**config.mk**
```make
export PLATFORM = ihp-sg13g2
export DESIGN_NAME = serial_add_ctrl
export DESIGN_NICKNAME = d
export VERILOG_FILES = /design/src/rtl/serial_add_ctrl.sv
export SDC_FILE = /design/constraint.sdc
export NUM_CORES = 1
export LEC_CHECK = 0
export BUFFER_PORTS_ARGS = -buffer_cell sg13g2_buf_2
export CAP_MARGIN = 25
export CORE_ASPECT_RATIO = 1.25
export CORE_MARGIN = 20
export CORE_UTILIZATION = 35
export CTS_BUF_LIST = sg13g2_buf_16
export DETAILED_ROUTE_END_ITERATION = 12
export SLEW_MARGIN = 20
export SYNTH_ARGS = -nofsm -noshare
export SYNTH_HDL_FRONTEND = slang
export SYNTH_SLANG_ARGS = --single-unit
```
**constraint.sdc**
```tcl
create_clock -name clk -period 1.2 [get_ports clk]
set_input_delay 0.12 -clock clk [delete_from_list [all_inputs] [get_ports clk]]
set_output_delay 0.12 -clock clk [all_outputs]
set_load 0.01 [all_outputs]
```
**src/rtl/serial_add_ctrl.sv**
```systemverilog
// Bit-serial adder controller: one full-adder cell processes a WIDTH-bit add LSB-first,
// one bit per clock, with the carry recirculated through a flop.
// Optional build macro SERIAL_ADD_SUB_EN adds a `sub` port for a - b (two's complement).
module serial_add_ctrl #(
    parameter int unsigned WIDTH = 8
) (
    input  logic             clk,
    input  logic             rst,
    input  logic             start,
    input  logic [WIDTH-1:0] a,
    input  logic [WIDTH-1:0] b,
    input  logic             cin,
`ifdef SERIAL_ADD_SUB_EN
    input  logic             sub,
`endif
    output logic             busy,
    output logic             done,
    output logic [WIDTH-1:0] sum,
    output logic             cout
);

    localparam int unsigned CntW = $clog2(WIDTH + 1);

    typedef enum logic [1:0] {
        StIdle = 2'd0,
        StRun  = 2'd1,
        StDone = 2'd2
    } state_e;

    state_e           state_q, state_d;
    logic [WIDTH-1:0] sa_q, sb_q, r_q;
    logic             c_q;
    logic [CntW-1:0]  cnt_q;

    logic             load;
    logic             last_bit;
    logic [WIDTH-1:0] sb_load;
    logic             c_load;

    // Full adder built from two half adders
    logic ha0_s, ha0_c, ha1_c, fa_sum, fa_carry;

    assign ha0_s    = sa_q[0] ^ sb_q[0];
    assign ha0_c    = sa_q[0] & sb_q[0];
    assign fa_sum   = ha0_s ^ c_q;
    assign ha1_c    = ha0_s & c_q;
    assign fa_carry = ha0_c | ha1_c;

    assign last_bit = (cnt_q == CntW'(WIDTH - 1));

    // Operand B / initial carry selection; subtraction is a + ~b + 1
    always_comb begin
`ifdef SERIAL_ADD_SUB_EN
        sb_load = sub ? ~b : b;
        c_load  = sub ? 1'b1 : cin;
`else
        sb_load = b;
        c_load  = cin;
`endif
    end

    // FSM state register
    always_ff @(posedge clk or posedge rst) begin
        if (rst) begin
            state_q <= StIdle;
        end else begin
            state_q <= state_d;
        end
    end

    // FSM next-state and status outputs; start is only honoured outside RUN
    always_comb begin
        state_d = state_q;
        busy    = 1'b0;
        done    = 1'b0;
        load    = 1'b0;
        unique case (state_q)
            StIdle: begin
                if (start) begin
                    load    = 1'b1;
                    state_d = StRun;
                end
            end
            StRun: begin
                busy = 1'b1;
                if (last_bit) begin
                    state_d = StDone;
                end
            end
            StDone: begin
                done = 1'b1;
                if (start) begin
                    load    = 1'b1;
                    state_d = StRun;
                end else begin
                    state_d = StIdle;
                end
            end
            default: state_d = StIdle;
        endcase
    end

    // Datapath: load on accept, shift one bit pair per RUN cycle; result held otherwise
    always_ff @(posedge clk or posedge rst) begin
        if (rst) begin
            sa_q  <= '0;
            sb_q  <= '0;
            r_q   <= '0;
            c_q   <= 1'b0;
            cnt_q <= '0;
        end else if (load) begin
            sa_q  <= a;
            sb_q  <= sb_load;
            c_q   <= c_load;
            cnt_q <= '0;
        end else if (state_q == StRun) begin
            r_q   <= {fa_sum, r_q[WIDTH-1:1]};
            c_q   <= fa_carry;
            sa_q  <= sa_q >> 1;
            sb_q  <= sb_q >> 1;
            cnt_q <= cnt_q + CntW'(1);
        end
    end

    assign sum  = r_q;
    assign cout = c_q;

endmodule

```
==> results of run 1 <==
==> through the flow <==
stage	hold WS, ps	setup WS [ps]	utilization (%)
after global routing	150	57.5	46.8
after CTS	133	140	46.8
after detailed placement	289	270	40.9
after global placement	285	298	40.9
after floorplan	222	336	-
final	140	162	46.8
==> routing by layer <==
layer	wire length (µm)	track usage (%)
Metal2	2580	12.5
Metal3	2070	6.89
Metal4	49	0
Metal5	0	0
==> critical path, stage by stage, from the launching register on <==
cell and delay, ps:
dfrbpq_1 220, nand2b_2 160, inv_8 60, buf_1 170, buf_2 140
==> cells in the mapped netlist <==
cell type / count / area, µm²
nand2b_1: 1 / 9.07
dfrbpq_1: 31 / 1520
a22oi_1: 6 / 65.1
buf_8: 4 / 94.3
and2_1: 1 / 9.07
xor2_1: 1 / 14.5
nand2b_2: 1 / 14.5
or3_2: 1 / 14.5
a21o_1: 1 / 12.7
nor3_2: 1 / 16.3
nor2_1: 17 / 123
inv_1: 7 / 38.1
a221oi_1: 1 / 14.5
nand3_1: 1 / 9.07
o21ai_1: 10 / 90.7
buf_2: 1 / 9.07
inv_8: 1 / 18.1
buf_4: 1 / 14.5
nand3b_1: 1 / 12.7
xnor2_1: 3 / 43.5
or2_2: 1 / 10.9
mux2_1: 10 / 181
nand2_1: 9 / 65.3
mux2_2: 1 / 20.0
nor2b_1: 2 / 18.1
a21oi_1: 3 / 27.2
nor3_1: 12 / 109
==> registers in the layout (all words and copies together), names as in the netlist <==
register and count:
sa_q 8, sb_q 8, sum 8, cnt_q 4, state_q 2, cout 1
==> cell families after synthesis <==
kind of cell / count (synthesis) / synth area share (%)
flops: 31 / 59.0
simple gates: 48 / 16.0
buf+inv: 14 / 6.77
compound gates: 21 / 8.17
xor+xnor: 4 / 2.26
mux: 11 / 7.82
==> cells in the final DEF, fill, tap and decap left out <==
| master | synthesis | layout |
|---|---|---|
| buf_2 | 1 | 33 |
| dfrbpq_1 | 31 | 31 |
| nor2_1 | 17 | 17 |
| nor3_1 | 12 | 12 |
| mux2_1 | 10 | 10 |
| o21ai_1 | 10 | 10 |
| buf_1 | 0 | 10 |
| nand2_1 | 9 | 9 |
| buf_16 | 0 | 9 |
| inv_1 | 7 | 8 |
| a22oi_1 | 6 | 6 |
| xnor2_1 | 3 | 3 |
| a21oi_1 | 3 | 3 |
| nor2b_1 | 2 | 2 |
| nand2b_2 | 1 | 1 |
| inv_8 | 1 | 1 |
| nand2b_1 | 1 | 1 |
| nand3_1 | 1 | 1 |
| or2_2 | 1 | 1 |
| and2_1 | 1 | 1 |
| nor3_2 | 1 | 1 |
| a21o_1 | 1 | 1 |
| a221oi_1 | 1 | 1 |
| nand3b_1 | 1 | 1 |
| xor2_1 | 1 | 1 |
| or3_2 | 1 | 1 |
| mux2_2 | 1 | 1 |
==> power by group through the flow <==
stage / sequential [mW] / combinational [mW] / clock, mW
floorplan: 2.22 / 0.811 / 0
global placement: 2.24 / 1.03 / 0
detailed placement: 2.26 / 1.06 / 0
CTS: 2.25 / 1.07 / 1.47
global route: 2.29 / 1.17 / 1.51
finish: 2.24 / 1.05 / 1.45
==> worst max-delay path by stage <==
stage | start | end | slack (ps) | cells after the start
floorplan | rst | cnt_q[0] | 340 | 1
global route | state_q[0] | busy | 60 | 4
CTS | state_q[0] | busy | 140 | 4
finish | state_q[0] | busy | 160 | 4
global placement | state_q[0] | sum[1] | 300 | 4
detailed placement | state_q[0] | sum[6] | 270 | 4
==> final cells by class <==
type / instances / share of cell area, %
Clock inverter: 1 / 0.168
Timing Repair Buffer: 43 / 11.5
Inverter: 8 / 1.73
Clock buffer: 9 / 12.6
Sequential cell: 31 / 46.8
Multi-Input combinational cell: 84 / 27.2
==> flow_summary.toml, run 1 <==
[power_and_ir_drop]
p_per_area_nw_per_um2 = 1460
clkPwrFrac_pct = 30.6
sequentialPowerShare_pct = 47.3
finalPower_mw = 4.74
irDropWorstVdd_v = 0.0173
power_frac_comb_pct = 22.1
switching_share_pct = 22.9
internal-power_mw = 3.66
p_switching_mw = 1.08
leakage_nw = 251

[yosys]
yosysSeqAreaShare_pct = 59.0
synth.lib_cells_used.distinct = 27
synth_warnings = 1
synthCells = 129
synth-seq-cells = 31
synth.cell_area_um2 = 2570
syn_area_per_cell_um2 = 20.0
syn_nets = 149

[timing]
skew_ps = 5.81
drv_fanout = 0
fin_setup_tns_ps = 0
worst_pin_slew_ps = 264
relSlewSlack_pct = 89.5
rsz0062_at_grt = "false"
setup_violations = 0
period_minus_slack_ps = 1040
max_freq_ghz = 0.963
period_share_pct = 86.5
hold_violations = 0
maxSlewViolCount = 0

[clock_network]
cts_root_buffer = "buf_16"
cts_tree = "done"
clk_latency_ps = 160
cts_buffer_depth = 2
holdBufCountCts = 0
post_cts_resized = 0
clk_pin_slew_ps = 20
clock_sinks = 31
cts_buffers = 9
post-cts-setup-buffers = 0
htreeDepth = 3

[floorplanning]
pin_count = 31
fp.dieArea_um2 = 15900
row_count = 24
fp.dieW_um = 117
die_y_um = 136
taps = 0
start_util_pct = 37.2
design.core.area_um2 = 6920

[final_layout]
drive_above_1_share_pct = 27.3
syn_to_final_growth_pct = 25.9
final_area_um2 = 3240
finalNonFillerCells = 176
seqCellArea_um2 = 1520
fillCellCount = 421
fin_nets = 197
multi_input_area_um2 = 882
antennaDiodeCount = 0

[setup_path]
cp.required_ps = 1080
critPathKind = "reg -> out"
regToRegEndpoint = "sum[4]"
worstPathArrival_ps = 920
r2r_start = "state_q[0]"
crit_path_max_fanout = 7
end_kind = "output pin"
r2r_cells = 4
r2r_setup_slack_ps = 260
cp-start-kind = "flip-flop"

[global_route]
grt_pass1_vias = 1155
antenna_found_initial = 0
grt_max_degree = 9
overflow = 0
grt_pass1_wl_um = 7600
grt_use_total_pct = 4.63

[worst_hold_path]
holdPathStages = 3
hold_path.class = "in -> reg"
hp-start = "a[7]"
whs_endpoint = "sa_q[7]"

[placed_design]
io_buffers = 30
hpwl_um = 3610
dpl_cell_area_um2 = 2830
place_inst = 166
place_congestion = 0.498

[drt]
drt_first_pass_iters = 4
ant_nets = 0
vias = 1023
via_per_inst = 5.81
drc_errors = 0
wirelength_um = 4700
wl_per_cell_um = 26.7
drtIter0Drc = 30

[run]
cap_violations = 0

[outcome]
status = "completed"
Note: power is estimated with default switching activity, not from simulation.
==> run 2, diff against run 1 <==
- CORE_MARGIN: 20 -> not set
- TNS_END_PERCENT: not set -> 5
==> run 2 against run 1 <==
Net effect: worst setup slack better by 43 ps; clock power hardly changed; combinational power hardly changed; via count is 0.98% higher; critical path depth stayed put; sequential power hardly changed; first-iteration DRC count is 77% higher; critical path type unchanged; largest power group unchanged; highest routed layer unchanged.
==> flow_summary.toml, run 2 (same netlist as run 1, synthesis figures left out) <==
[clock_network]
htreeDepth = 3
clock_sinks = 31
cts_buffers = 9
post_cts_resized = 0
post-cts-setup-buffers = 0
clk_latency_ps = 160
holdBufCountCts = 0
cts_tree = "done"
cts_buffer_depth = 2
cts_root_buffer = "buf_16"
clk_pin_slew_ps = 20

[final_layout]
final_area_um2 = 3270
finalNonFillerCells = 178
drive_above_1_share_pct = 27.5
fin_nets = 199
mostFrequentLayoutCells = "buf_2 (33), dfrbpq_1 (31), nor2_1 (17)"
syn_to_final_growth_pct = 27.1
utilization_pct = 47.3
layout_commonest_cell = "buf_2"
antennaDiodeCount = 0

[timing]
hold_violations = 0
rsz0062_at_grt = "false"
period_minus_slack_ps = 995
drv_fanout = 0
period_share_pct = 83.0
setup_violations = 0
fin_ws_ps = 205
worst_pin_slew_ps = 216
max_freq_ghz = 1.00
relSlewSlack_pct = 91.4
fin_setup_tns_ps = 0
skew_ps = 3.47
maxSlewViolCount = 0
hold-worst-slack_ps = 143

[global_route]
grt_pass1_wl_um = 7170
grt_pass1_vias = 1137
antenna_found_initial = 0
grt_use_total_pct = 4.62
grt_max_degree = 9
overflow = 0

[floorplanning]
design.core.area_um2 = 6920
taps = 0
row_count = 24
start_util_pct = 37.2
pin_count = 31
fp.dieArea_um2 = 14600
fp.dieW_um = 112
die_y_um = 131

[placed_design]
dpl_cell_area_um2 = 2860
io_buffers = 30
place_congestion = 0.474
hpwl_um = 3440
dp_slack_ps = 274
place_inst = 168

[drt]
vias = 1033
drtIter0Drc = 53
wl_metal4_um = 5
drt_first_pass_iters = 4
drc_errors = 0
wl_per_cell_um = 25.1
wl_metal3_um = 2030
via_per_inst = 5.80
highest_layer = "Metal4"
ant_nets = 0
wirelength_um = 4460
metal2_length_um = 2430

[power_and_ir_drop]
p_switching_mw = 1.08
internal-power_mw = 3.66
finalPower_mw = 4.74
p_per_area_nw_per_um2 = 1450
leakage_nw = 253
irDropWorstVdd_v = 0.00773
power_frac_comb_pct = 22.3
sequentialPowerShare_pct = 47.1
switching_share_pct = 22.7
clkPwrFrac_pct = 30.6

[setup_path]
cp_slowest_cell = "dfrbpq_1"
path_cells = "nand2b_2 > inv_8 > buf_1 > buf_2"
cp-start-kind = "flip-flop"
crit_family = "buffers and inverters"
critPathKind = "reg -> out"
end_kind = "output pin"
critPathBufInv = 3
worstPathArrival_ps = 880
cp.required_ps = 1080
slowest_delay_ps = 220
crit_path_max_fanout = 8

[outcome]
status = "completed"

[run]
cap_violations = 0

[worst_hold_path]
hold_path.class = "in -> reg"
run 2: power by group through the flow:
stage               combinational, mW  clock, mW  sequential [mW]
finish                           1.06       1.45             2.23
global placement                 1.02          0             2.24
floorplan                       0.811          0             2.22
CTS                              1.07       1.47             2.24
global route                     1.17       1.51             2.28
detailed placement               1.05          0             2.25
run 2: final timing paths:
kind / start / endpoint / slack, ps / depth (start not counted)
max in group asynchronous: rst / sb_q[4] / 620 / 4
min in group asynchronous: rst / sum[2] / 290 / 2
worst max register to register: state_q[0] / cout / 270 / 4
worst max-delay path: state_q[0] / busy / 200 / 4
worst min-delay path: b[7] / sb_q[7] / 140 / 3
worst min register to register: cnt_q[3] / state_q[1] / 280 / 1
run 2: layout make-up:
| cell class | instances | area, µm² |
|---|---|---|
| Clock inverter | 1 | 5.44 |
| Fill cell | 401 | 3650 |
| Timing Repair Buffer | 45 | 403 |
| Clock buffer | 9 | 408 |
| Inverter | 8 | 56.2 |
| Multi-Input combinational cell | 84 | 882 |
| Sequential cell | 31 | 1520 |
run 2: layer usage:
metal,up-vias,track usage [%]
Metal1,560,-
Metal2,469,11.6
Metal3,4,7.38
Metal4,0,0
Metal5,-,0
run 2: worst register-to-register path, stage delays in order, from the launching register on:
cell and delay (ps):
dfrbpq_1 210, nor2b_1 190, buf_2 180, nor2_1 50, a221oi_1 160
==> run 3, diff against run 2 <==
- clock period: 1.2 -> 1 ns (I/O delays scaled with it)
==> run 3 against run 2 <==
Net effect: total power rose by 22%; worst hold slack lost 33 ps; wire length grew 3.4%; largest power group unchanged; count of clock-buffer cells in the layout is the same; critical path type unchanged.
==> flow_summary.toml, run 3 (same netlist as run 1, synthesis figures left out) <==
[outcome]
status = "completed"

[setup_path]
slowest_delay_ps = 220
endpoint = "busy"
cp_num_cells = 4
regToRegEndpoint = "sa_q[2]"
crit_path_max_fanout = 7
critPathLaunch = "state_q[0]"
critPathKind = "reg -> out"
crit_family = "buffers and inverters"
critPathBufInv = 3
r2r_start = "state_q[0]"
r2r_setup_slack_ps = 120
cp-start-kind = "flip-flop"
path_cells = "nand2b_2 > inv_8 > buf_4 > buf_2"
cp.required_ps = 900
end_kind = "output pin"
worstPathArrival_ps = 810
cp_slowest_cell = "dfrbpq_1"
r2r_cells = 4

[worst_hold_path]
hold_path.class = "in -> reg"

[clock_network]
htreeDepth = 3
clk_pin_slew_ps = 20
cts_buffer_depth = 2
clk_latency_ps = 160
cts_buffers = 9
cts_root_buffer = "buf_16"
cts_tree = "done"
clock_sinks = 31
holdBufCountCts = 0

[power_and_ir_drop]
switching_share_pct = 22.8
leakage_nw = 249
clkPwrFrac_pct = 30.3
p_per_area_nw_per_um2 = 1720
power_frac_comb_pct = 23.2
internal-power_mw = 4.46
sequentialPowerShare_pct = 46.5
irDropWorstVdd_v = 0.0165
p_switching_mw = 1.32

[global_route]
grt_max_degree = 9
grt_use_total_pct = 4.78
antenna_found_initial = 0
grt_pass1_wl_um = 7420
grt_pass1_vias = 1172
overflow = 0

[placed_design]
place_inst = 172
place_congestion = 0.475
io_buffers = 30
hpwl_um = 3400
dpl_cell_area_um2 = 2910

[final_layout]
final_area_um2 = 3360
multi_input_area_um2 = 889
utilization_pct = 48.5
mostFrequentLayoutCells = "buf_2 (35), dfrbpq_1 (31), nor2_1 (17)"
fin_nets = 206
drive_above_1_share_pct = 29.7
layout_commonest_cell = "buf_2"
antennaDiodeCount = 0
seqCellArea_um2 = 1520
syn_to_final_growth_pct = 30.4
fillCellCount = 401
finalNonFillerCells = 185

[drt]
drtIter0Drc = 60
drc_errors = 0
ant_nets = 0
wirelength_um = 4620
drt_first_pass_iters = 4
via_per_inst = 5.85
vias = 1082
wl_per_cell_um = 24.9

[floorplanning]
fp.dieW_um = 112
pin_count = 31
row_count = 24
fp.dieArea_um2 = 14600
taps = 0
start_util_pct = 37.2
die_y_um = 131
design.core.area_um2 = 6920

[timing]
hold_violations = 0
hold-worst-slack_ps = 110
fin_setup_tns_ps = 0
maxSlewViolCount = 0
relSlewSlack_pct = 92.6
skew_ps = 5.38
drv_fanout = 0
rsz0062_at_grt = "false"
period_minus_slack_ps = 910
worst_pin_slew_ps = 185
max_freq_ghz = 1.10
setup_violations = 0
period_share_pct = 91.0

[run]
cap_violations = 0
run 3: through the flow:
step	total power, mW	setup slack, ps
2_1_floorplan	3.64	156
3_3_place_gp	3.94	88.0
3_5_place_dp	3.99	33.3
4_1_cts	5.76	16.0
5_1_grt	6.06	15.1
6_report	5.78	89.7
run 3: worst reg2reg max path, stage by stage, from the launching register on:
cell      delay [ps]
dfrbpq_1         220
nand2b_1         140
buf_1            180
nor2_1            70
nor3_1           120
run 3: repair_timing:
item | 4_1_cts | 5_1_grt
endpoints found under the hold margin | 0 | 0
gates resized for setup | 0 | 4
setup buffers | 0 | 3
setup endpoints to repair | 0 | 15
run 3: power by group through the flow:
| stage | Sequential [mW] | Combinational (mW) | Clock, mW |
|---|---|---|---|
| after global placement | 2.68 | 1.26 | 0 |
| after global routing | 2.75 | 1.49 | 1.81 |
| after CTS | 2.69 | 1.30 | 1.77 |
| after detailed placement | 2.70 | 1.29 | 0 |
| final | 2.69 | 1.34 | 1.75 |
| after floorplan | 2.67 | 0.974 | 0 |
run 3: worst min-delay path by stage:
| stage | from | endpoint | cells after the start |
|---|---|---|---|
| final | b[7] | sb_q[7] | 3 |
| after global routing | b[7] | sb_q[7] | 3 |
| after CTS | b[7] | sb_q[7] | 3 |
| after detailed placement | b[7] | sb_q[7] | 3 |
| after global placement | cnt_q[3] | state_q[1] | 1 |
| after floorplan | a[7] | sa_q[7] | 2 |
run 3: layout make-up:
type | count | area share, %
repair buffers | 52 | 14.3
flip-flops and latches | 31 | 45.2
clock inverters | 1 | 0.162
multi-input cells | 84 | 26.5
inverters | 8 | 1.67
clock buffers | 9 | 12.2
run 3: routing by layer:
layer,global-route usage (%),routed length (µm)
Metal4,0,59
Metal5,0,0
Metal3,7.53,2070
Metal2,12.1,2490
